### src/rtl/bsg_fifo_reorder_pkg.sv
// ============================================================================
// bsg_fifo_reorder_pkg
// Pointer-width helpers and modulo pointer arithmetic for the reorder FIFO.
// Revision: 1.0
// ============================================================================
`default_nettype none

package bsg_fifo_reorder_pkg;

    // A slot index needs lg_els_lp bits; the extra wrap bit tells full from empty.
    function automatic int lg_els_f(input int els);
        return $clog2(els);
    endfunction

    function automatic int ptr_width_f(input int els);
        return $clog2(els) + 1;
    endfunction

    function automatic logic [31:0] ptr_diff_f(input logic [31:0] a,
                                               input logic [31:0] b,
                                               input int          w);
        logic [31:0] mask;
        mask = (32'd1 << w) - 32'd1;
        return (a - b) & mask;
    endfunction

endpackage

`default_nettype wire

### src/rtl/bsg_fifo_reorder_head_scan.sv
// ============================================================================
// bsg_fifo_reorder_head_scan
// Counts contiguous valid slots starting at the head (combinational).
// Revision: 1.0
// ============================================================================
`default_nettype none

module bsg_fifo_reorder_head_scan
    import bsg_fifo_reorder_pkg::*;
#(
    parameter  int els_p        = 8,
    parameter  int deq_els_p    = 1,
    localparam int lg_els_lp    = lg_els_f(els_p),
    localparam int cnt_width_lp = $clog2(deq_els_p + 1)
) (
    input  logic [els_p-1:0]        valid_i,
    input  logic [lg_els_lp-1:0]    rptr_i,
    output logic [cnt_width_lp-1:0] count_o
);

    logic [deq_els_p-1:0] rotated;
    logic [deq_els_p-1:0] scan;
    logic                 run;

    always_comb begin
        // Doubling the vector makes the rotation wrap past slot els_p-1.
        rotated = deq_els_p'({valid_i, valid_i} >> rptr_i);
        scan    = '0;
        run     = 1'b1;
        for (int k = 0; k < deq_els_p; k++) begin
            run     = run & rotated[k];
            scan[k] = run;
        end
        count_o = '0;
        for (int k = 0; k < deq_els_p; k++) begin
            count_o = count_o + cnt_width_lp'(scan[k]);
        end
    end

endmodule

`default_nettype wire

### src/rtl/bsg_fifo_reorder_multi_deq.sv
// ============================================================================
// bsg_fifo_reorder_multi_deq
// Reorder buffer: block allocation, out-of-order writes, multi-entry dequeue.
// Optional write/count checking: BSG_FIFO_REORDER_MULTI_DEQ_WRITE_CHECK_EN.
// Revision: 1.0
// ============================================================================
`default_nettype none

module bsg_fifo_reorder_multi_deq
    import bsg_fifo_reorder_pkg::*;
#(
    parameter  int width_p      = 16,
    parameter  int els_p        = 8,
    parameter  int deq_els_p    = 1,
    localparam int lg_els_lp    = lg_els_f(els_p),
    localparam int ptr_width_lp = ptr_width_f(els_p),
    localparam int cnt_width_lp = $clog2(deq_els_p + 1)
) (
    input  logic                         clk_i,
    input  logic                         reset_i,
    input  logic [ptr_width_lp-1:0]      alloc_count_i,
    output logic [ptr_width_lp-1:0]      alloc_free_count_o,
    output logic [lg_els_lp-1:0]         alloc_id_o,
    input  logic                         write_v_i,
    input  logic [lg_els_lp-1:0]         write_id_i,
    input  logic [width_p-1:0]           write_data_i,
    output logic [cnt_width_lp-1:0]      deq_v_count_o,
    output logic [deq_els_p*width_p-1:0] deq_data_o,
    output logic [lg_els_lp-1:0]         deq_id_o,
    input  logic [cnt_width_lp-1:0]      deq_yumi_count_i,
    output logic                         empty_o,
    output logic                         error_o
);

    logic [ptr_width_lp-1:0] wptr_q, wptr_d;
    logic [ptr_width_lp-1:0] rptr_q, rptr_d;
    logic [els_p-1:0]        valid_q, valid_d;
    logic [width_p-1:0]      mem_q [els_p];
    logic [width_p-1:0]      mem_d [els_p];

    logic [ptr_width_lp-1:0] used;
    logic [ptr_width_lp-1:0] free;
    logic [cnt_width_lp-1:0] scan_count;
    logic [ptr_width_lp-1:0] alloc_eff;
    logic [cnt_width_lp-1:0] yumi_eff;
    logic                    alloc_ok;
    logic                    yumi_ok;
    logic                    write_ok;

    assign used = ptr_width_lp'(ptr_diff_f(32'(wptr_q), 32'(rptr_q), ptr_width_lp));
    assign free = ptr_width_lp'(els_p) - used;

    bsg_fifo_reorder_head_scan #(
        .els_p     (els_p),
        .deq_els_p (deq_els_p)
    ) u_head_scan (
        .valid_i (valid_q),
        .rptr_i  (rptr_q[lg_els_lp-1:0]),
        .count_o (scan_count)
    );

    assign alloc_free_count_o = free;
    assign alloc_id_o         = wptr_q[lg_els_lp-1:0];
    assign deq_id_o           = rptr_q[lg_els_lp-1:0];
    assign empty_o            = (used == '0);
    assign deq_v_count_o      = (ptr_width_lp'(scan_count) > used)
                              ? cnt_width_lp'(used) : scan_count;

    for (genvar k = 0; k < deq_els_p; k++) begin : g_deq_data
        assign deq_data_o[k*width_p +: width_p] =
            mem_q[rptr_q[lg_els_lp-1:0] + lg_els_lp'(k)];
    end

`ifdef BSG_FIFO_REORDER_MULTI_DEQ_WRITE_CHECK_EN
    logic                 error_q, error_d;
    logic [lg_els_lp-1:0] write_offset;
    logic                 write_alloc;

    assign write_offset = write_id_i - rptr_q[lg_els_lp-1:0];
    assign write_alloc  = ({1'b0, write_offset} < used);
    assign error_o      = error_q;
`else
    assign error_o      = 1'b0;
`endif

    always_comb begin
        alloc_ok = 1'b1;
        yumi_ok  = 1'b1;
        write_ok = write_v_i;
`ifdef BSG_FIFO_REORDER_MULTI_DEQ_WRITE_CHECK_EN
        alloc_ok = (alloc_count_i <= free);
        yumi_ok  = (deq_yumi_count_i <= deq_v_count_o);
        write_ok = write_v_i & write_alloc & ~valid_q[write_id_i];
        error_d  = error_q | ~alloc_ok | ~yumi_ok | (write_v_i & ~write_ok);
`endif
        alloc_eff = alloc_ok ? alloc_count_i : '0;
        yumi_eff  = yumi_ok ? deq_yumi_count_i : '0;
        wptr_d    = wptr_q + alloc_eff;
        rptr_d    = rptr_q + ptr_width_lp'(yumi_eff);
        valid_d   = valid_q;
        mem_d     = mem_q;
        if (write_ok) begin
            valid_d[write_id_i] = 1'b1;
            mem_d[write_id_i]   = write_data_i;
        end
        // Retire clears are applied last so they override a same-slot write.
        for (int i = 0; i < deq_els_p; i++) begin
            if (cnt_width_lp'(i) < yumi_eff) begin
                valid_d[rptr_q[lg_els_lp-1:0] + lg_els_lp'(i)] = 1'b0;
            end
        end
    end

    always_ff @(posedge clk_i or posedge reset_i) begin
        if (reset_i) begin
            wptr_q  <= '0;
            rptr_q  <= '0;
            valid_q <= '0;
`ifdef BSG_FIFO_REORDER_MULTI_DEQ_WRITE_CHECK_EN
            error_q <= 1'b0;
`endif
        end else begin
            wptr_q  <= wptr_d;
            rptr_q  <= rptr_d;
            valid_q <= valid_d;
`ifdef BSG_FIFO_REORDER_MULTI_DEQ_WRITE_CHECK_EN
            error_q <= error_d;
`endif
        end
    end

    always_ff @(posedge clk_i) begin
        mem_q <= mem_d;
    end

`ifndef SYNTHESIS
    a_alloc_range: assert property (@(posedge clk_i) disable iff (reset_i)
        alloc_count_i <= ptr_width_lp'(els_p));
    a_yumi_range: assert property (@(posedge clk_i) disable iff (reset_i)
        deq_yumi_count_i <= cnt_width_lp'(deq_els_p));
`ifndef BSG_FIFO_REORDER_MULTI_DEQ_WRITE_CHECK_EN
    a_alloc_free: assert property (@(posedge clk_i) disable iff (reset_i)
        alloc_count_i <= alloc_free_count_o);
    a_yumi_avail: assert property (@(posedge clk_i) disable iff (reset_i)
        deq_yumi_count_i <= deq_v_count_o);
`endif
`endif

endmodule

`default_nettype wire

### config.mk
export PLATFORM = ihp-sg13g2
export DESIGN_NAME = bsg_fifo_reorder_multi_deq
export DESIGN_NICKNAME = d
export VERILOG_FILES = /design/src/rtl/bsg_fifo_reorder_pkg.sv /design/src/rtl/bsg_fifo_reorder_head_scan.sv /design/src/rtl/bsg_fifo_reorder_multi_deq.sv
export SDC_FILE = /design/constraint.sdc
export NUM_CORES = 1
export LEC_CHECK = 0
export BUFFER_PORTS_ARGS = -buffer_cell sg13g2_buf_2
export CORE_ASPECT_RATIO = 0.7
export CORE_MARGIN = 17
export CORE_UTILIZATION = 45
export CTS_BUF_LIST = sg13g2_buf_8
export DETAILED_ROUTE_END_ITERATION = 7
export GPL_TIMING_DRIVEN = 1
export PLACE_DENSITY_LB_ADDON = 0.15
export SYNTH_ARGS = -nofsm -noshare
export SYNTH_HDL_FRONTEND = slang
export SYNTH_SLANG_ARGS = --single-unit
### constraint.sdc
create_clock -name clk_i -period 1.63 [get_ports clk_i]
set_clock_uncertainty 0.15 [all_clocks]
set_input_delay 0.0815 -clock clk_i [delete_from_list [all_inputs] [get_ports clk_i]]
set_output_delay 0.0815 -clock clk_i [all_outputs]
set_load 0.01 [all_outputs]
After elaboration in Yosys (flattened, before gate mapping):

Index checks and enable logic that the tools add are counted.

* register bits after elaboration: 144
* bits in latches: 0
* RAM bits: 0
* bits in read-only memories: 0
* output and inout bits: 29
* word-level logic and storage cells: 47
* memories kept: 0

* $add $sub $neg: 4
* multipliers: 0
* divide/modulo/power cells: 0
* order comparisons: 9
* equal/unequal tests: 0
* shifts and indexed selects: 1
* multiplexer cells: 13
* bitwise operators: 5
* reduce and logical (&&, ||, !) cells: 4

Operators with widths (count)
* 128-bit bitwise mux: 1
* 16-bit binary-select mux with 3-bit select: 1
* 16-bit demux with 3-bit select: 1
* 16-bit 2-to-1 mux: 3
* 8-bit 2-to-1 mux: 2
* 16-bit by 3-bit >> shifter with 1-bit output: 1
* 8-bit AND: 1
* 4-bit >= comparator, second input constant: 2
* 3-bit by 4-bit < comparator with 1-bit output, second input constant: 2
* 3-bit NOT with 4-bit output: 2
* 8-bit NOT: 1
* 8-bit bitwise OR: 1
* 1-bit demux with 3-bit select: 2
* 3-bit by 1-bit >= comparator with 1-bit output, second input constant: 2
* 4-bit by 1-bit adder with 4-bit output: 1
* 4-bit adder: 1
* 1-bit by 4-bit greater-than comparator with 1-bit output: 1
* 4-bit zero test: 1
* 4-bit by 1-bit < comparator with 1-bit output, second input constant: 1
* 4-bit subtractor: 1
* 4-bit subtractor, first input constant: 1
* 1-bit logical AND: 3
* 1-bit 2-to-1 mux: 3
* 1-bit < comparator, first input constant: 1

Longest topological paths before layout:

Gate-level depths: netlist (run 1).

* word-level depth: 8
* depth in mapped cells: 7
* depth with buffers taken out: 5

By module:

A second synthesis (run 1) with hierarchy kept.

* cell total of the unflattened synthesis: 460
* area total of the unflattened synthesis: 12510.2 sq um

By module, submodules not included
* bsg_fifo_reorder_multi_deq: instances 1, cells each 457, area each 12415.8 sq um, sequential area each 7054.4 sq um
* bsg_fifo_reorder_head_scan: instances 1, cells each 3, area each 94.3 sq um, sequential area each 0.0 sq um

Least setup slack after synthesis (run 1):

No wires, ideal clock.

* path type: register to output
* start point: register rptr_q[0]
* end point: output alloc_free_count_o[3]
* arrival time: 0.910 ns
* data required time: 1.398 ns
* slack: 0.489 ns
* cell stages (with the launch flop): 8
* buffers on the path: 2
* cell sequence: dfrbpq_1 > buf_8 > xor2_1 > nand3b_1 > buf_8 > nand3_1 > a21oi_2 > xnor2_1

* word-level cells in the longest chain between the ends: 2

RTL lines
* start: declaration: RTL line bsg_fifo_reorder_multi_deq.sv:36 `logic [ptr_width_lp-1:0] rptr_q, rptr_d;`
* start signal: assignment: RTL line bsg_fifo_reorder_multi_deq.sv:124 `rptr_q <= rptr_d;`
* 4-bit subtractor: RTL line bsg_fifo_reorder_pkg.sv:24 `return (a - b) & mask;`
* 4-bit subtractor: RTL line bsg_fifo_reorder_multi_deq.sv:51 `assign free = ptr_width_lp'(els_p) - used;`
* end: declaration: RTL line bsg_fifo_reorder_multi_deq.sv:22 `output logic [ptr_width_lp-1:0] alloc_free_count_o,`

Every way passes these cells.

Worst setup path in the final report (run 1):

* start point: register rptr_q[0]
* end point: output deq_data_o[9]

* word-level cells in the longest chain between the ends: 4

RTL lines
* 3-bit NOT with 4-bit output (not written as such): RTL line bsg_fifo_reorder_multi_deq.sv:71 `mem_q[rptr_q[lg_els_lp-1:0] + lg_els_lp'(k)];`
* 16-bit binary-select mux with 3-bit select: RTL line bsg_fifo_reorder_multi_deq.sv:71
* 16-bit 2-to-1 mux (not written as such) (2 in series): RTL line bsg_fifo_reorder_multi_deq.sv:71
* end: declaration: RTL line bsg_fifo_reorder_multi_deq.sv:28 `output logic [deq_els_p*width_p-1:0] deq_data_o,`

Every way passes these cells. The select of a mux whose other input is x is not followed.

==> reports/qor.csv, run 1 <==
stage,metric,value,unit
cells_and_area,fill_cells,1333,
timing,final-hold-violation-count,0,
flow_run,maxCapViolCount,0,
worst_setup_path,reg2reg_depth,6,
timing,final.min_clock_period,1.52,ns
worst_setup_path,slowest_delay,0.25,ns
pwr,p_leak,844,nW
clock_network,clock_sinks,144,
floorplan,die-area,0.0402,mm²
route,dr_wl_metal3,9560,µm
worst_setup_path,startpoint_type,flop,
timing,maxSlewViolCount,0,
floorplan,fp.dieW,232,µm
worst_hold_path,hold_depth,5,
worst_hold_path,holdPathEnd,mem_q[69],
route,drtAntennaViolNets,0,
pwr,power_density,873,mW/mm²
yosys,yosysMostFrequentCell,mux2_1,
worst_setup_path,crit_fanout,8,
timing,tightest_slew,0.305,ns
route,vias,4009,
yosys,ys.flop_type,dfrbpq_1,
placement,pre_cts_ws,0.300,ns
yosys,yosysWarnings,1,
route,drt-metal2-wl,11400,µm
worst_setup_path,endpoint_kind,output pin,
floorplan,io_pins,56,
clock_network,tritoncts,done,
yosys,syn_avg_cell_area,26.7,µm²
pwr,p_total,13.4,mW
yosys,synth_area_leaders,"dfrbpq_1, mux2_1, mux4_1",
floorplan,start_util,46.1,%
worst_hold_path,hp-class,input port to flop,
pwr,ir_drop,0.0266,V
global_routing,grt_remaining_overflow,0,
clock_network,htreeDepth,5,
clock_network,cts_made_buffers,49,
run_status,violations,fanout limit,
placement,globalplace.congestion,0.457,
floorplan,fp.dieH,173,µm
yosys,syn-cell-area,0.0124,mm²
timing,period_share,93.0,%
clock_network,clockRootBuffer,buf_8,
yosys,syn_inst,464,
route,wl_metal4,116,µm
timing,fin_setup_tns,0,ns
floorplan,tap_cells,0,
route,drtIter0Drc,124,
worst_hold_path,hold_start,write_id_i[1],
yosys,synth_area_leader_cell,dfrbpq_1,
placement,port_buffers,54,
yosys,ys_ff_latch,144,
yosys,ys_top_cells_by_count,"mux2_1, dfrbpq_1, mux4_1",
clock_network,clk_latency,0.30,ns
worst_setup_path,cpMaxStageDelayCell,mux4_1,
global_routing,grt_antenna_before_repair,0,
worst_setup_path,cp_cell_sequence,buf_8 -> buf_4 -> mux4_1 -> mux2_1 -> buf_2,
worst_setup_path,crit_arrival,1.28,ns
route,detail_route.first_pass.iterations,4,
cells_and_area,drive_gt1_share,17.8,%
floorplan,fp-row-count,36,
placement,dpl.cell_count,636,
worst_setup_path,crit_required,1.40,ns
global_routing,grt.total_usage,7.06,%
route,drt-wirelength-per-cell,29.0,µm
run_status,status,"complete, but fails checks",
worst_setup_path,r2r-end,wptr_q[3],
yosys,synth_top_area_share,56.8,%
cells_and_area,n_antenna_cell,0,
floorplan,core,0.0269,mm²
route,wl,21000,µm
yosys,yosysSeqAreaShare,56.8,%
global_routing,grt_pass1_vias,4655,
global_routing,grt_max_degree,17,
route,vias_per_cell,5.52,
timing,rsz0062_at_grt,false,
placement,dp_hpwl,15100,µm
global_routing,grt_pass1_wl,32600,µm
worst_setup_path,timing.reg2reg.setup_slack,0.16,ns
route,drc,0,
timing,setup_slack,0.114,ns
yosys,yosys.cell_types.count,29,
cells_and_area,syn_to_final_growth,23.4,%
cells_and_area,nNetsFinal,739,
timing,setup_viol,0,
timing,fmax,660,MHz
cells_and_area,instances_no_fill,726,
worst_setup_path,critPathKind,flop to output pin,
clock_network,cts.path.max_buffers,3,
worst_setup_path,r2r-start,wptr_q[0],
timing,drv_fanout,1,
clock_network,path_clk_slew,0.03,ns
timing,max-slew-margin-rel,87.9,%
[final cells by class]
type / instances / area [µm²] / area share (%)
flip-flops and latches: 144 / 7060 / 46.1
multi-input cells: 260 / 4770 / 31.2
repair buffers: 123 / 1280 / 8.35
clock buffers: 49 / 1160 / 7.54
tie cells: 129 / 936 / 6.11
clock inverters: 16 / 87.1 / 0.569
inverters: 5 / 29.0 / 0.190
[flip-flops by register name, summed over array words and instances, names as in the netlist]
signal	count
mem_q	128
valid_q	8
rptr_q	4
wptr_q	4
[kinds of logic (layout without fill, tap and decap cells)]
| logic type | count (synthesis) | count (layout) | share of synthesized area [%] |
|---|---|---|---|
| compound gates | 14 | 14 | 1.21 |
| xor+xnor | 19 | 19 | 2.22 |
| buf+inv | 58 | 193 | 4.58 |
| flops | 144 | 144 | 56.8 |
| mux | 179 | 179 | 31.6 |
| other cells | 2 | 129 | 0.117 |
| simple gates | 48 | 48 | 3.39 |
[routing by layer]
metal,share of wire (%),track usage (%),vias to the layer above
Metal5,0,0,-
Metal4,0.55,0,0
Metal3,45,11.9,22
Metal2,54,16.8,1808
Metal1,-,-,2179
[where the power goes]
part / internal [mW] / total, mW / switching, mW
registers: 5.92 / 6.29 / 0.376
clock network: 2.23 / 3.40 / 1.17
logic: 2.26 / 3.69 / 1.43
total: 10.4 / 13.4 / 2.98
[worst max-delay path: cells and delay by family (launching register included)]
kind                   cells  cell delay (ns)
multiplexers               2             0.38
buffers and inverters      3             0.36
flip-flops                 1             0.24
[metrics by stage]
stage / instance area (µm²) / hold slack, ns / utilization (%)
after detailed placement: 13700 / 0.0899 / 50.8
after CTS: 15300 / 0.0901 / 56.9
after global routing: 15300 / 0.103 / 56.9
final: 15300 / 0.108 / 56.9
after floorplan: 13300 / 0.00469 / -
after global placement: 13700 / 0.0906 / 50.8
[how the worst max path moves through the flow]
stage	start	endpoint	cells after the start
final	rptr_q[0]	deq_data_o[9]	5
after global routing	rptr_q[1]	deq_data_o[5]	5
after CTS	rptr_q[1]	deq_data_o[5]	5
after detailed placement	rptr_q[0]	alloc_free_count_o[3]	6
after global placement	rptr_q[0]	deq_data_o[9]	5
after floorplan	rptr_q[0]	alloc_free_count_o[3]	7
[timing repair]
item | CTS | global route
hold endpoints to repair | 146 | 0
resized for setup | 1 | 5
setup buffers | 1 | 1
endpoints found under the setup margin | 6 | 14
hold buffers | 23 | 0
pin swaps | 0 | 2
[cell usage in the layout, fill, tap and decap left out, drive strengths merged, types with 2 or more instances in the layout]
cell         synthesis  layout
buf                 53     149
nand2b              11      11
a21oi                8       8
inv                  5      21
nand3                3       3
mux2               145     145
tiehi                1     128
dfrbpq             144     144
dlygate4sd3          0      23
nor2                14      14
a22oi                2       2
nor2b                6       6
mux4                34      34
nand2                7       7
o21ai                2       2
nor3                 2       2
xor2                 6       6
and2                 3       3
xnor2               13      13
Note: power is estimated with default switching activity, not from simulation.
==> inputs of run 2 (changes only) <==
Settings changed: CORE_MARGIN 17 to 20.
==> reports/qor.csv, run 2 (synthesis gave the netlist of run 1 again) <==
stage,metric,value,unit,change
run_status,status,"complete, but fails checks",,
run_status,violations,fanout limit,,
placement,place_area,0.0136,mm²,-0.15%
route,vias,4056,,+1.2%
timing,fin_setup_tns,0,ns,unchanged
worst_setup_path,reg2reg_depth,4,,-2
cells_and_area,postLayoutCellArea,0.0154,mm²,+0.52%
worst_setup_path,critPathLaunch,wptr_q[0],,
pwr,p_leak,843,nW,about the same
clock_network,cts_made_buffers,49,,unchanged
floorplan,fp.dieH,179,µm,+3.5%
pwr,power_density,874,mW/mm²,about the same
worst_setup_path,critPathKind,flop to output pin,,
timing,fmax,670,MHz,+1.6%
global_routing,grt_max_degree,17,,unchanged
worst_setup_path,cp_num_buf_inv,2,,-1
cells_and_area,n_antenna_cell,0,,unchanged
clock_network,clk_latency,0.30,ns,about the same
route,drtAntennaViolNets,0,,unchanged
route,drc,0,,unchanged
floorplan,fp-row-count,36,,unchanged
global_routing,grt_pass1_wl,33300,µm,+2.1%
route,detail_route.first_pass.iterations,4,,unchanged
timing,tightest_slew,0.401,ns,+0.0969 ns
cells_and_area,fill_cells,1349,,+1.2%
cells_and_area,drive_gt1_share,18.1,%,+0.33 points
clock_network,tritoncts,done,,
cells_and_area,final_common_cell,mux2_1,,
placement,globalplace.congestion,0.507,,+11%
worst_setup_path,crit_fanout,6,,-2
cells_and_area,nNetsFinal,737,,-0.27%
route,drt-wirelength-per-cell,30.1,µm,+3.9%
route,drtIter0Drc,175,,+41%
worst_setup_path,crit_family,XOR/XNOR gates,,
route,wl,21800,µm,+3.6%
global_routing,grt_pass1_vias,4578,,-1.7%
cells_and_area,largest_register_ffs,128,,unchanged
global_routing,grt_antenna_before_repair,0,,unchanged
worst_setup_path,cpMaxStageDelayCell,dfrbpq_2,,
worst_setup_path,crit_required,1.40,ns,about the same
placement,dp_hpwl,15500,µm,+2.8%
worst_setup_path,timing.reg2reg.setup_slack,0.33,ns,+0.17 ns
clock_network,path_clk_slew,0.03,ns,about the same
placement,port_buffers,54,,unchanged
worst_setup_path,startpoint_type,flop,,
worst_hold_path,hp-class,input port to async pin,,
cells_and_area,syn_to_final_growth,24.1,%,
cells_and_area,largest_register,mem_q,,
global_routing,grt_remaining_overflow,0,,unchanged
floorplan,tap_cells,0,,unchanged
timing,period_share,91.5,%,-1.5 points
clock_network,htreeDepth,5,,unchanged
worst_setup_path,cp.depth,7,,+2
floorplan,start_util,46.0,%,-0.11 points
cells_and_area,final_cell_mix,"mux2_1, dfrbpq_1, tiehi",,
cells_and_area,largestRegisters,"mem_q: 128 flops, valid_q: 8 flops",,
floorplan,fp.dieW,238,µm,+2.6%
clock_network,clockRootBuffer,buf_8,,
route,vias_per_cell,5.60,,+1.5%
worst_setup_path,r2r-end,wptr_q[2],,
timing,final.min_clock_period,1.49,ns,-0.0239 ns
timing,final-hold-violation-count,0,,unchanged
timing,maxSlewViolCount,0,,unchanged
worst_setup_path,cp_cell_sequence,xor2_1 -> nand3b_1 -> buf_4 -> nand3_1 -> a21oi_2 -> xnor2_1 -> buf_2,,
timing,setup_viol,0,,unchanged
worst_setup_path,endpoint_kind,output pin,,
floorplan,die-area,0.0427,mm²,+6.1%
global_routing,grt.total_usage,6.96,%,-0.10 points
timing,max-slew-margin-rel,84.0,%,-3.9 points
timing,rsz0062_at_grt,false,,
clock_network,cts.path.max_buffers,3,,unchanged
worst_setup_path,r2r-start,wptr_q[0],,
floorplan,io_pins,56,,unchanged
worst_setup_path,crit_arrival,1.26,ns,-0.02 ns
pwr,ir_drop,0.0117,V,-56%
worst_setup_path,slowest_delay,0.22,ns,-0.03 ns
floorplan,core,0.0270,mm²,+0.24%
flow_run,maxCapViolCount,0,,unchanged
timing,drv_fanout,1,,unchanged
clock_network,clock_sinks,144,,unchanged
## run 2: cell types whose count changed in the layout (fill, tap and decap cells not counted), sizes merged
cell	change
buf	-5
dlygate4sd3	+3
## run 2: metal layers
| metal | GRT usage, % | routed length, µm | up-vias |
|---|---|---|---|
| Metal5 | 0 | 33 | - |
| Metal4 | 0 | 31 | 2 |
| Metal3 | 11.6 | 9900 | 18 |
| Metal2 | 16.8 | 11800 | 1853 |
| Metal1 | - | - | 2183 |
## run 2: how the worst max path moves through the flow
| stage | endpoint | slack, ns |
|---|---|---|
| floorplan | alloc_free_count_o[3] | 0.49 |
| global placement | deq_data_o[5] | 0.33 |
| detailed placement | deq_data_o[12] | 0.31 |
| CTS | alloc_free_count_o[3] | 0.02 |
| global route | deq_v_count_o | 0.02 |
| finish | alloc_free_count_o[3] | 0.14 |
## run 2: power by group
group | internal [mW] | switching (mW) | total, mW
registers | 5.92 | 0.360 | 6.28
clock network | 2.23 | 1.15 | 3.37
logic | 2.31 | 1.50 | 3.81
## run 2: what timing repair did
action / CTS / global route
hold buffers: 26 / 0
pin swaps: 0 / 2
endpoints found under the setup margin: 9 / 15
setup buffers: 0 / 2
hold endpoints to repair: 142 / 0
gates resized for setup: 2 / 10
## run 2: final cells by class
cell class | instances | area, µm² | area share, %
clock inverter | 16 | 87.1 | 0.566
inverter | 5 | 29.0 | 0.189
sequential | 144 | 7060 | 45.8
multi-input combinational | 260 | 4770 | 31.0
clock buffer | 49 | 1160 | 7.51
timing repair buffer | 121 | 1360 | 8.83
tie | 129 | 936 | 6.08
## run 2: through the flow
stage / setup WS (ns) / hold WS (ns) / util, % / power, mW / cells
floorplan: 0.489 / 0.00469 / - / 8.96 / 591
global placement: 0.328 / 0.0904 / 50.6 / 9.94 / 631
detailed placement: 0.309 / 0.0996 / 50.6 / 10.0 / 631
CTS: 0.0172 / 0.0908 / 56.8 / 13.5 / 722
global route: 0.0200 / 0.114 / 57.1 / 14.0 / 724
finish: 0.138 / 0.0938 / 57.1 / 13.5 / 724
## run 2: tightest hold or removal path: stages
cell,delay (ns)
buf_2,0.06
inv_1,0.04
buf_1,0.20
